## src/rtl/pulse_stretcher_pkg.sv

```systemverilog
// Shared definitions for pulse_stretcher: channel state encoding and counter sizing.
package pulse_stretcher_pkg;

  typedef enum logic [1:0] {
    PS_IDLE = 2'd0,
    PS_HIGH = 2'd1,
    PS_GAP  = 2'd2
  } ps_state_e;

  // Counter must hold the larger of the two reload values (HIGH_CYCLES-1, GAP_CYCLES-1).
  function automatic int ps_cnt_width(input int high_cycles, input int gap_cycles);
    int max_cycles;
    max_cycles = (high_cycles > gap_cycles) ? high_cycles : gap_cycles;
    return (max_cycles < 1) ? 1 : $clog2(max_cycles + 1);
  endfunction

endpackage

```

## src/rtl/pulse_stretcher_ch.sv

```systemverilog
// One pulse_stretcher channel: IDLE/HIGH/GAP FSM, down-counter, one-deep event queue.
// Build option: PULSE_STRETCHER_RETRIGGER_EN (pulses during HIGH extend the window).
module pulse_stretcher_ch
  import pulse_stretcher_pkg::*;
#(
  parameter int HIGH_CYCLES = 10,
  parameter int GAP_CYCLES  = 1
) (
  input  logic clk,
  input  logic rst,
  input  logic i_pulse,
  output logic o_level,
  output logic o_busy,
  output logic o_overflow
);

  localparam int CNT_W = ps_cnt_width(HIGH_CYCLES, GAP_CYCLES);
  localparam logic [CNT_W-1:0] HIGH_LOAD = CNT_W'(HIGH_CYCLES - 1);
  localparam logic [CNT_W-1:0] GAP_LOAD  = CNT_W'(GAP_CYCLES - 1);

  ps_state_e        r_state;
  logic [CNT_W-1:0] r_cnt;
  logic             r_pending;
  logic             r_level;
  logic             r_busy;
  logic             r_overflow;

  ps_state_e        w_state_nxt;
  logic [CNT_W-1:0] w_cnt_nxt;
  logic             w_pending_nxt;
  logic             w_overflow_nxt;
  logic             w_queue;
  logic             w_cnt_zero;

  assign w_cnt_zero = (r_cnt == '0);

  always_comb begin
    // NOTE: every signal assigned here gets a default first, so no path can infer a latch.
    w_state_nxt    = r_state;
    w_cnt_nxt      = r_cnt;
    w_pending_nxt  = r_pending;
    w_overflow_nxt = r_overflow;
    w_queue        = 1'b0;

    case (r_state)
      PS_IDLE: begin
        if (i_pulse) begin
          w_state_nxt = PS_HIGH;
          w_cnt_nxt   = HIGH_LOAD;
        end
      end

      PS_HIGH: begin
        if (w_cnt_zero) begin
          w_state_nxt = PS_GAP;
          w_cnt_nxt   = GAP_LOAD;
        end else begin
          w_cnt_nxt = r_cnt - 1'b1;
        end
`ifdef PULSE_STRETCHER_RETRIGGER_EN
        if (i_pulse) begin
          w_state_nxt = PS_HIGH;
          w_cnt_nxt   = HIGH_LOAD;
        end
`else
        w_queue = i_pulse;
`endif
      end

      PS_GAP: begin
        if (w_cnt_zero) begin
          if (r_pending) begin
            w_state_nxt   = PS_HIGH;
            w_cnt_nxt     = HIGH_LOAD;
            w_pending_nxt = 1'b0;
            w_queue       = i_pulse;
          end else if (i_pulse) begin
            // Window ends on the same edge: behave exactly like a pulse seen in IDLE.
            w_state_nxt = PS_HIGH;
            w_cnt_nxt   = HIGH_LOAD;
          end else begin
            w_state_nxt = PS_IDLE;
          end
        end else begin
          w_cnt_nxt = r_cnt - 1'b1;
          w_queue   = i_pulse;
        end
      end

      default: begin
        w_state_nxt = PS_IDLE;
        w_cnt_nxt   = '0;
      end
    endcase

    // Queue test uses the registered pending bit: an event already waiting always wins.
    if (w_queue) begin
      if (r_pending) w_overflow_nxt = 1'b1;
      else           w_pending_nxt  = 1'b1;
    end
  end

  always_ff @(posedge clk or posedge rst) begin
    if (rst) begin
      r_state    <= PS_IDLE;
      r_cnt      <= '0;
      r_pending  <= 1'b0;
      r_level    <= 1'b0;
      r_busy     <= 1'b0;
      r_overflow <= 1'b0;
    end else begin
      // NOTE: non-blocking assignments so every register samples pre-edge values.
      r_state    <= w_state_nxt;
      r_cnt      <= w_cnt_nxt;
      r_pending  <= w_pending_nxt;
      r_level    <= (w_state_nxt == PS_HIGH);
      r_busy     <= (w_state_nxt != PS_IDLE);
      r_overflow <= w_overflow_nxt;
    end
  end

  assign o_level    = r_level;
  assign o_busy     = r_busy;
  assign o_overflow = r_overflow;

endmodule

```

## src/rtl/pulse_stretcher.sv

```systemverilog
// Pulse stretcher top: WIDTH independent channels turning event pulses into timed level windows.
// Build option: PULSE_STRETCHER_RETRIGGER_EN (see pulse_stretcher_ch).
module pulse_stretcher
  import pulse_stretcher_pkg::*;
#(
  parameter int WIDTH       = 1,
  parameter int HIGH_CYCLES = 10,
  parameter int GAP_CYCLES  = 1
) (
  input  logic             clk,
  input  logic             rst,
  input  logic [WIDTH-1:0] pulse_in,
  output logic [WIDTH-1:0] level_out,
  output logic [WIDTH-1:0] busy,
  output logic [WIDTH-1:0] overflow
);

  for (genvar g = 0; g < WIDTH; g++) begin : g_ch
    pulse_stretcher_ch #(
      .HIGH_CYCLES(HIGH_CYCLES),
      .GAP_CYCLES (GAP_CYCLES)
    ) u_ch (
      .clk       (clk),
      .rst       (rst),
      .i_pulse   (pulse_in[g]),
      .o_level   (level_out[g]),
      .o_busy    (busy[g]),
      .o_overflow(overflow[g])
    );
  end

endmodule

```

## config.mk

```make
export PLATFORM = ihp-sg13g2
export DESIGN_NAME = pulse_stretcher
export DESIGN_NICKNAME = d
export VERILOG_FILES = /design/src/rtl/pulse_stretcher_pkg.sv /design/src/rtl/pulse_stretcher_ch.sv /design/src/rtl/pulse_stretcher.sv
export SDC_FILE = /design/constraint.sdc
export NUM_CORES = 1
export LEC_CHECK = 0
export BUFFER_PORTS_ARGS = -buffer_cell sg13g2_buf_2
export CORE_AREA = 20 20 83 86
export DETAILED_ROUTE_END_ITERATION = 8
export DIE_AREA = 0 0 103 106
export GPL_TIMING_DRIVEN = 0
export PLACE_DENSITY_LB_ADDON = 0.3
export REMOVE_ABC_BUFFERS = 1
export SYNTH_ARGS = -nofsm -noshare
export SYNTH_HDL_FRONTEND = slang
export SYNTH_SLANG_ARGS = --single-unit
```

## constraint.sdc

```tcl
create_clock -name clk -period 0.9 [get_ports clk]
set_clock_uncertainty 0.1 [all_clocks]
set_input_delay 0.09 -clock clk [delete_from_list [all_inputs] [get_ports clk]]
set_output_delay 0.09 -clock clk [all_outputs]
set_load 0.03 [all_outputs]
```

; Word-level counts from Yosys, hierarchy flattened
; Cells that the tools add are included.
[totals]
word_cells = 32
memories = 0
mem_bits_rw = 0
output_inout_bits = 3
ff_bits = 10
latch_bits = 0
romBits = 0
inputBits = 3
[classes]
n_mux = 18
bitwise = 0
n_lt_le_gt_ge = 0
div_mod_pow = 0
shift = 0
addsub = 1
n_mul = 0
n_reduce_logical = 4
eq_ne = 3
[ops]
columns = cell, count
row1 = $mux W4, 4
row2 = $pmux W4 S3, 1
row3 = $mux W2, 4
row4 = $mux W1, 7
row5 = $pmux W2 S3, 1
row6 = $eq A2 B1 Y1 const B, 2
row7 = $logic_not A4 Y1, 1
row8 = $sub A4 B1 Y4 const B, 1
row9 = $eq A2 B2 Y1 const B, 1
row10 = $logic_not A2 Y1, 1
row11 = $pmux W1 S2, 1
row12 = $reduce_and A2 Y1, 1
row13 = $reduce_bool A2 Y1, 1

; Logic depth before layout (Yosys ltp)
; Gate-level depths: netlist (run 1).
[logic_depth]
ltp_word = 5
depth_mapped = 4
depth_no_buf = 3

; Least setup slack after synthesis (run 1)
; Ideal clock, no wire load.
[synth_path]
path_kind = register -> register
start = reg g_ch[0].u_ch.r_cnt[2]
end = reg g_ch[0].u_ch.r_cnt[3]
path_buffers = 1
path_slack_ns = -0.036
setup_time_ns = 0.117
period_less_slack_ns = 0.936
t_arrival_ns = 0.719
required_ns = 0.683
path_stages_with_launch = 5
path_cell_list = dfrbpq_1 or4_1 buf_4 a221oi_1 a21o_1
[synth_between]
elab_chain_cells = 3
word_cells_on_any_way = 5
cone_classes = add/sub: 1 / mux: 3 / reduce/logical: 1
[synth_lines]
columns = item, line
row1 = "start, declared", pulse_stretcher_ch.sv:22  ; logic [CNT_W-1:0] r_cnt;
row2 = "start signal, assigned", pulse_stretcher_ch.sv:114  ; r_cnt <= w_cnt_nxt;
row3 = $sub A4 B1 Y4 or $logic_not A4 Y1 (tied branches), "pulse_stretcher_ch.sv:58, pulse_stretcher_ch.sv:85, pulse_stretcher_ch.sv:35"
row4 = "$mux W4, on equally long branches", "pulse_stretcher_ch.sv:71, pulse_stretcher_ch.sv:54"
row5 = $pmux W4 S3 (*), pulse_stretcher_ch.sv:45  ; case (r_state)
row6 = net g_ch[0].u_ch.w_cnt_nxt[3], pulse_stretcher_ch.sv:29  ; logic [CNT_W-1:0] w_cnt_nxt;
; Mark *: on every way through the listed nets, which the timed path passes. The rest lies on a longest branch.
; A chain may end at the register's enable or synchronous reset.

; Worst setup path after layout (run 1)
[layout_path]
start = reg g_ch[0].u_ch.r_cnt[3]
end = reg g_ch[0].u_ch.r_state[1]
[layout_between]
elab_chain_cells = 3
word_cells_on_any_way = 4
cone_classes = mux: 3 / reduce/logical: 1
[layout_lines]
columns = item, line
row1 = $logic_not A4 Y1 (*), pulse_stretcher_ch.sv:35  ; assign w_cnt_zero = (r_cnt == '0);
row2 = "$mux W2, on equally long branches", "pulse_stretcher_ch.sv:71, pulse_stretcher_ch.sv:54"
row3 = $pmux W2 S3 (*), pulse_stretcher_ch.sv:45
row4 = net g_ch[0].u_ch.w_state_nxt[1], pulse_stretcher_ch.sv:28  ; ps_state_e w_state_nxt;
row5 = "end signal, assigned", pulse_stretcher_ch.sv:113  ; r_state <= w_state_nxt;
row6 = "end, declared", pulse_stretcher_ch.sv:21  ; ps_state_e r_state;
; Marks and branches as above.

==> results.yml, run 1 <==
final_layout:
  fin_util_pct: 29.6
  final_nets: 84
  syn_to_final_growth_pct: 19.7
  diodes: 0
  layoutNonFillerInstCount: 80
  drive_gt1_share_pct: 26.3
global_route:
  grt_pass1_wl_um: 2610
  grt_max_degree: 9
  grtUsageTotal_pct: 2.19
  antenna_found_initial: 0
  grt_pass1_vias: 454
  grt_overflow: 0
timing:
  tightest_slew_ns: 0.231
  fin_crit_ns: 0.949
  fmax_mhz: 1050
  setup_viol: 6
  hold_ws_ns: 0.0502
  max_slew_margin_pct: 90.8
  grt_setup_unrepaired: "true"
  final_hold_viol_count: 0
  fin_crit_sh_pct: 105
  maxSlewViolCount: 0
  finalWorstSetupSlack_ns: -0.0490
  drv_fanout: 0
floorplan:
  ioPinCount: 6
  die_w_um: 103
  fp.dieH_um: 106
  start_util_pct: 24.7
  dieArea_sq_mm: 0.0109
  tap_cells: 0
  core_area_sq_mm: 0.00377
  rows: 16
outcome:
  outcome: "complete, but fails checks"
  violations: "setup timing"
yosys:
  synth_cells: 62
  synth_seq_cells: 9
  synth.avg_cell_area_sq_um: 15.0
  ys_seq_area_share_pct: 47.3
  synth_cell_type_count: 20
  synth_area_sq_um: 933
  yosys_warnings: 1
clocking:
  clk_path_buf_depth: 2
  cts.sinks: 9
  hold_buffers: 0
  numCtsBuffers: 3
  root_buffer: "buf_2"
  htreeDepth: 1
  cts_tree: "built"
  clk_pin_slew_ns: 0.07
  clk_latency_ns: 0.16
power_and_ir_drop:
  p_int_uw: 1230
  p_seq_share_pct: 47.3
  combPwrFrac_pct: 43.8
  swShare_pct: 31.6
  p_switching_uw: 566
  clkPwrFrac_pct: 8.9
  power_per_cell_area_mw_per_mm2: 1610
  p_leak_uw: 0.167
  ir_drop_uv: 7620
flow_run:
  drv_cap: 0
place:
  gp_congestion: 0.469
  hpwl_um: 1120
  dp.cells: 69
  portBuffers: 5
  pre_cts_ws_ns: -0.152
detailed_routing:
  drtAntennaViolNets: 0
  dr.pass1.iters: 4
  wl_metal3_um: 739
  drtIter0Drc: 42
  wl_metal2_um: 837
  vias_per_cell: 5.54
  vias: 443
  metal4WireLength_um: 31
  drt_wl_total_um: 1610
  wl_per_cell_um: 20.1
  drc: 0
worst_setup_path:
  crit_type: "reg -> reg"
  arrival_ns: 0.91
  path_max_fanout: 3
  required_ns: 0.86
  worstSetupStartpointType: "flip-flop"
  cp-end-kind: "flip-flop"
worst_hold_path:
  hp-class: "in -> async"
worst max-delay path: stages (launching register included):
cell and delay, ns:
dfrbpq_2 0.20, or4_1 0.23, buf_2 0.10, and2_1 0.09, mux2_1 0.11
Yosys cell counts:
master	instances	area share, %
or4_1	1	1.6
nor4_1	1	1.2
nand3_1	2	1.9
a221oi_1	1	1.6
o21ai_1	6	5.8
mux2_1	2	3.9
and2_1	3	2.9
nand2b_1	3	2.9
buf_4	1	1.6
inv_1	5	2.9
nand2_1	7	5.4
xnor2_1	1	1.6
dfrbpq_1	9	47
nor2_1	3	2.3
or2_2	1	1.2
nor3_1	4	3.9
a21o_1	2	2.7
buf_1	2	1.6
a21oi_1	4	3.9
nor2b_1	4	3.9
cell type report:
class | instances | area, sq um
fill | 274 | 2660
sequential | 9 | 448
timing repair buffer | 17 | 152
multi-input combinational | 45 | 455
inverter | 5 | 27.2
clock inverter | 1 | 5.44
clock buffer | 3 | 27.2
state kept, by name, indices dropped and copies added, names as in the netlist:
| name | count |
|---|---|
| g_ch.u_ch.o_busy | 1 |
| g_ch.u_ch.r_cnt | 4 |
| g_ch.u_ch.r_pending | 1 |
| g_ch.u_ch.r_state | 2 |
| g_ch.u_ch.o_overflow | 1 |
layer usage:
metal	part of all wire, %	global-route usage (%)	vias up
Metal1	-	-	250
Metal2	52	4.97	185
Metal3	46	3.92	8
Metal4	1.9	0	0
Metal5	0	0	-
path summary, 6_finish.rpt:
| kind | from | endpoint | slack [ns] | cells after the start |
|---|---|---|---|---|
| min | rst | g_ch[0].u_ch.r_cnt[2]$_DFF_PP0_ | 0.05 | 2 |
| max in group asynchronous | rst | g_ch[0].u_ch.o_busy$_DFF_PP0_ | 0.36 | 3 |
| min reg2reg | g_ch[0].u_ch.o_overflow$_DFFE_PP0P_ | g_ch[0].u_ch.o_overflow$_DFFE_PP0P_ | 0.19 | 2 |
| max | g_ch[0].u_ch.r_cnt[3]$_DFF_PP0_ | g_ch[0].u_ch.r_state[1]$_DFF_PP0_ | -0.05 | 4 |
| min in group clk | pulse_in | g_ch[0].u_ch.o_overflow$_DFFE_PP0P_ | 0.05 | 3 |
| max reg2reg | g_ch[0].u_ch.r_cnt[3]$_DFF_PP0_ | g_ch[0].u_ch.r_state[1]$_DFF_PP0_ | -0.05 | 4 |
power by group through the flow:
stage          sequential, uW  combinational, uW  clock [uW]
4_1_cts                   856                718         166
3_5_place_dp              839                642           0
6_report                  848                786         160
2_1_floorplan             921                389           0
5_1_grt                   865                868         183
3_3_place_gp              922                515           0
kinds of logic after synthesis:
| family | synth area share (%) |
|---|---|
| buffers and inverters | 6.03 |
| DFF | 47.3 |
| AOI/OAI and AO/OA | 14.0 |
| and+or+nand+nor | 27.2 |
| muxes | 3.89 |
| xor gates and xnor gates | 1.56 |
stage by stage:
stage | TNS [ns] | power (uW) | area, sq um
detailed placement | -0.917 | 1480 | 985
CTS | -0.169 | 1740 | 1090
finish | -0.125 | 1790 | 1120
global placement | -0.468 | 1440 | 949
global route | -0.390 | 1920 | 1120
floorplan | -0.0719 | 1310 | 904
layout by cell type (no fill, tap or decap), types with 4 or more instances in the layout:
cell type	count
inv_1	6
nor3_1	4
o21ai_1	6
buf_2	11
nand2_1	6
dfrbpq_2	4
dfrbpq_1	5
buf_1	7
nor2b_1	4
timing repair:
action | in CTS | in global routing
pin swaps | 1 | 5
hold endpoints to repair | 0 | 0
setup buffers | 6 | 2
gates resized for setup | 7 | 5
setup endpoints to repair | 9 | 9
Power figures use the tool's default switching activity.
==> run 2: changes to the inputs <==
- PLACE_DENSITY_LB_ADDON: 0.3 -> unset
==> run 2 against run 1 <==
Net effect: the flow still finishes with violations (setup timing); via count increased by 1.4%; highest routed layer unchanged; largest power group unchanged; power decreased by 3.9%; largest cell class is now flip-flops and latches; first-iteration DRC count decreased by 43%; combinational power decreased by 5.7%.
==> results.yml, run 2 (same netlist as run 1, synthesis figures left out) <==
outcome:
  outcome: "complete, but fails checks"
  violations: "setup timing"
timing:
  hold_ws_ns: 0.0392
  finalWorstSetupSlack_ns: -0.0566
  drv_fanout: 0
  fin_crit_ns: 0.957
  max_slew_margin_pct: 90.7
  setup_viol: 6
  fmax_mhz: 1050
  tightest_slew_ns: 0.234
  grt_setup_unrepaired: "true"
  fin_crit_sh_pct: 106
  maxSlewViolCount: 0
  final_hold_viol_count: 0
detailed_routing:
  drc: 0
  vias: 449
  wl_per_cell_um: 20.5
  drtAntennaViolNets: 0
  vias_per_cell: 5.68
  wl_metal3_um: 758
  drtIter0Drc: 24
  drt_wl_total_um: 1620
  dr.pass1.iters: 4
  metal4WireLength_um: 9
  wl_metal2_um: 848
place:
  dp.cells: 69
  post_dp_cell_area_sq_um: 985
  hpwl_um: 1130
  portBuffers: 5
  gp_congestion: 0.474
clocking:
  clk_pin_slew_ns: 0.06
  clk_latency_ns: 0.16
  numCtsBuffers: 3
  clk_path_buf_depth: 2
  cts_tree: "built"
  root_buffer: "buf_2"
  cts.sinks: 9
  htreeDepth: 1
floorplan:
  die_w_um: 103
  fp.dieH_um: 106
  start_util_pct: 24.7
  core_area_sq_mm: 0.00377
  ioPinCount: 6
  dieArea_sq_mm: 0.0109
  rows: 16
  tap_cells: 0
worst_setup_path:
  crit_type: "reg -> reg"
  worstSetupStartpointType: "flip-flop"
  worstReg2RegStart: "g_ch[0].u_ch.r_cnt[0]$_DFF_PP0_"
  reg2regPathDepth: 4
  r2r_end: "g_ch[0].u_ch.r_state[1]$_DFF_PP0_"
  rrSetupSlack_ns: -0.06
  arrival_ns: 0.90
  cp-end-kind: "flip-flop"
  path_max_fanout: 4
  required_ns: 0.84
final_layout:
  fin_util_pct: 28.6
  stdcell_area_sq_mm: 0.00108
  final_nets: 83
  reg.largest.list: "g_ch.u_ch.r_cnt (4), g_ch.u_ch.r_state (2)"
  drive_gt1_share_pct: 22.8
  final_common_cell: "buf_2"
  diodes: 0
  largest_reg_flops: 4
  layout_common_cells: "12 x buf_2, 7 x buf_1, 6 x inv_1, 6 x nand2_1, 6 x o21ai_1"
  syn_to_final_growth_pct: 15.8
  layoutNonFillerInstCount: 79
  fillers: 274
  regMostFlops: "g_ch.u_ch.r_cnt"
power_and_ir_drop:
  ir_drop_uv: 14900
  power_per_cell_area_mw_per_mm2: 1600
  p_leak_uw: 0.170
flow_run:
  drv_cap: 0
global_route:
  antenna_found_initial: 0
  grt_pass1_wl_um: 2720
  grt_pass1_vias: 480
  grt_overflow: 0
  grt_max_degree: 9
  grtUsageTotal_pct: 2.28
worst_hold_path:
  hp-class: "in -> async"
## run 2: cell count changes in the layout (fill, tap and decap cells not counted)
cell / change
a21oi_1: +1
nor4_2: -1
a21oi_2: -1
nor4_1: +1
buf_4: -2
buf_2: +1
## run 2: how the worst max path moves through the flow
stage	from	end	slack, ns	cells past startpoint
global placement	g_ch[0].u_ch.r_cnt[2]$_DFF_PP0_	g_ch[0].u_ch.r_cnt[3]$_DFF_PP0_	-0.13	3
global route	g_ch[0].u_ch.r_cnt[0]$_DFF_PP0_	g_ch[0].u_ch.o_busy$_DFF_PP0_	-0.11	4
detailed placement	g_ch[0].u_ch.r_cnt[2]$_DFF_PP0_	g_ch[0].u_ch.r_cnt[3]$_DFF_PP0_	-0.17	3
floorplan	g_ch[0].u_ch.r_cnt[2]$_DFF_PP0_	g_ch[0].u_ch.r_cnt[3]$_DFF_PP0_	-0.05	3
CTS	g_ch[0].u_ch.r_cnt[3]$_DFF_PP0_	g_ch[0].u_ch.r_state[1]$_DFF_PP0_	-0.05	4
finish	g_ch[0].u_ch.r_cnt[0]$_DFF_PP0_	g_ch[0].u_ch.r_state[1]$_DFF_PP0_	-0.06	4
## run 2: stage by stage
step / power [uW] / worst slack (ns) / TNS (ns)
after detailed placement: 1480 / -0.167 / -0.538
after global placement: 1420 / -0.133 / -0.402
after floorplan: 1310 / -0.0490 / -0.0719
after global routing: 1840 / -0.107 / -0.602
final: 1730 / -0.0566 / -0.225
after CTS: 1710 / -0.0485 / -0.205
## run 2: area by class of cell
cell class,instances,area [sq um],area share (%)
Timing Repair Buffer,16,132,12.3
Inverter,5,27.2,2.52
Sequential cell,9,448,41.5
Clock inverter,1,5.44,0.504
Multi-Input combinational cell,45,439,40.7
Clock buffer,3,27.2,2.52
## run 2: where the power goes
part	internal [uW]	switching, uW	total (uW)
clock network	69.6	88.0	158
logic	349	392	741
registers	766	59.7	826
total	1190	540	1730
## run 2: timing repair
action	4_1_cts	5_1_grt
endpoints found under the setup margin	6	10
setup buffers	6	0
hold buffers	0	0
gates resized for setup	4	3
pin swaps	2	3
## run 2: routing by layer
| layer | vias up | GRT usage, % | share of wire, % |
|---|---|---|---|
| Metal1 | 249 | - | - |
| Metal2 | 196 | 5.52 | 52 |
| Metal3 | 4 | 3.85 | 47 |
| Metal4 | 0 | 0 | 0.56 |
| Metal5 | - | 0 | 0 |
## run 2: critical path, cell delays in order (launching register included)
cell	delay, ns
dfrbpq_2	0.20
or4_1	0.25
buf_2	0.11
and2_1	0.08
mux2_1	0.11
==> run 3: changes to the inputs <==
- clock period: 0.9 -> 0.8 ns (I/O delays scaled with it)
==> run 3 against run 2 <==
Net effect: the flow still finishes with violations (setup timing); cell area rose by 4.5%; combinational power rose by 27%; setup slack got worse by 0.097 ns; flip-flop and latch count did not move; clock power rose by 14%; sequential share of layout area fell by 1.8 points; count of clock-buffer cells in the layout did not move; sequential power rose by 14%; critical path type unchanged; critical endpoint unchanged.
==> results.yml, run 3 (same netlist as run 1, synthesis figures left out) <==
timing:
  max_slew_margin_pct: 90.5
  hold_ws_ns: 0.0264
  fin_crit_ns: 0.953
  drv_fanout: 0
  finalWorstSetupSlack_ns: -0.153
  tns_ns: -0.969
  final_hold_viol_count: 0
  fin_crit_sh_pct: 119
  fmax_mhz: 1050
  tightest_slew_ns: 0.238
  grt_setup_unrepaired: "true"
  setup_viol: 8
  maxSlewViolCount: 0
power_and_ir_drop:
  ir_drop_uv: 13300
  p_leak_uw: 0.167
  power_per_cell_area_mw_per_mm2: 1820
detailed_routing:
  drc: 0
  drtAntennaViolNets: 0
  wl_per_cell_um: 21.0
  drtIter0Drc: 35
  vias_per_cell: 5.70
  drt_wl_total_um: 1680
  vias: 456
  dr.pass1.iters: 4
final_layout:
  fillers: 273
  diodes: 0
  reg.largest.list: "g_ch.u_ch.r_cnt (4), g_ch.u_ch.r_state (2)"
  drive_gt1_share_pct: 26.3
  largest_reg_flops: 4
  seq_area_sq_um: 448
  syn_to_final_growth_pct: 21.0
  stdcell_area_sq_mm: 0.00113
  final_common_cell: "buf_2"
  final_nets: 84
  layout_common_cells: "11 x buf_2, 6 x inv_1, 6 x nand2_1, 6 x o21ai_1, 6 x buf_1"
  multi_input_area_sq_um: 443
  regMostFlops: "g_ch.u_ch.r_cnt"
clocking:
  numCtsBuffers: 3
  clk_pin_slew_ns: 0.06
  hold_buffers: 0
  cts.sinks: 9
  root_buffer: "buf_2"
  clk_latency_ns: 0.16
  htreeDepth: 1
  clk_path_buf_depth: 2
  cts_tree: "built"
place:
  post_dp_cell_area_sq_um: 985
  pre_cts_ws_ns: -0.267
  hpwl_um: 1130
  gp_congestion: 0.474
  portBuffers: 5
global_route:
  grt_max_degree: 9
  grt_pass1_vias: 477
  grt_overflow: 0
  antenna_found_initial: 0
  grtUsageTotal_pct: 2.29
  grt_pass1_wl_um: 2740
floorplan:
  dieArea_sq_mm: 0.0109
  rows: 16
  start_util_pct: 24.7
  tap_cells: 0
  ioPinCount: 6
  core_area_sq_mm: 0.00377
  fp.dieH_um: 106
  die_w_um: 103
worst_setup_path:
  cp-end-kind: "flip-flop"
  required_ns: 0.74
  path_max_fanout: 4
  worstSetupStartpointType: "flip-flop"
  cp_slowest_cell: "or4_1"
  arrival_ns: 0.90
  path_delay_family: "simple AND/OR/NAND/NOR gates"
  path_buf_inv: 1
  crit_type: "reg -> reg"
  crit_chain: "or4_1, buf_2, and2_1, mux2_1"
  slowest_delay_ns: 0.25
flow_run:
  drv_cap: 0
outcome:
  violations: "setup timing"
  outcome: "complete, but fails checks"
worst_hold_path:
  hp-class: "in -> async"
-- run 3: cell types whose count changed in the layout (fill, tap and decap cells not counted), sizes merged --
cell / before / now
buf: 19 / 20
-- run 3: worst paths after layout --
check                                               startpoint                                   to  slack, ns  cells after the start
hold / removal                                             rst     g_ch[0].u_ch.r_pending$_DFF_PP0_       0.03                      2
setup / recovery               g_ch[0].u_ch.r_cnt[0]$_DFF_PP0_    g_ch[0].u_ch.r_state[1]$_DFF_PP0_      -0.15                      4
max in group asynchronous                                  rst    g_ch[0].u_ch.r_state[0]$_DFF_PP0_       0.26                      3
hold reg to reg            g_ch[0].u_ch.o_overflow$_DFFE_PP0P_  g_ch[0].u_ch.o_overflow$_DFFE_PP0P_       0.20                      2
min in group clk                                      pulse_in     g_ch[0].u_ch.r_pending$_DFF_PP0_       0.07                      3
setup reg to reg               g_ch[0].u_ch.r_cnt[0]$_DFF_PP0_    g_ch[0].u_ch.r_state[1]$_DFF_PP0_      -0.15                      4
-- run 3: stage by stage --
step,util [%],cells,power (uW)
final,29.9,80,2060
after global routing,29.9,80,2190
after CTS,28.5,79,1940
after detailed placement,26.1,69,1660
after global placement,25.1,64,1600
after floorplan,-,59,1470
-- run 3: per-layer routing --
metal	up-vias	wire length, um	GRT usage (%)	part of all wire [%]
Metal5	-	0	0	0
Metal4	0	31	0	1.8
Metal3	9	770	3.85	46
Metal2	197	881	5.56	52
Metal1	250	-	-	-
-- run 3: worst reg2reg max path, delay by kind of cell, from the launching register on --
family	cells	stage delay, ns
AND/OR/NAND/NOR	2	0.33
flip-flops	1	0.20
buffers and inverters	1	0.11
multiplexers	1	0.11
-- run 3: layout make-up --
| type | count | area share [%] |
|---|---|---|
| clock inverter | 1 | 0.482 |
| clock buffer | 3 | 2.41 |
| inverter | 5 | 2.41 |
| timing repair buffer | 17 | 15.8 |
| sequential | 9 | 39.7 |
| multi-input combinational | 45 | 39.2 |
-- run 3: report_power, final --
group | switching (uW) | internal (uW)
Clock | 102 | 78.4
Sequential | 78.3 | 862
Combinational | 451 | 487
-- run 3: repair_timing --
action / 4_1_cts / 5_1_grt
setup buffers: 6 / 1
setup endpoints to repair: 10 / 10
gates resized for setup: 6 / 8
pin swaps: 5 / 5
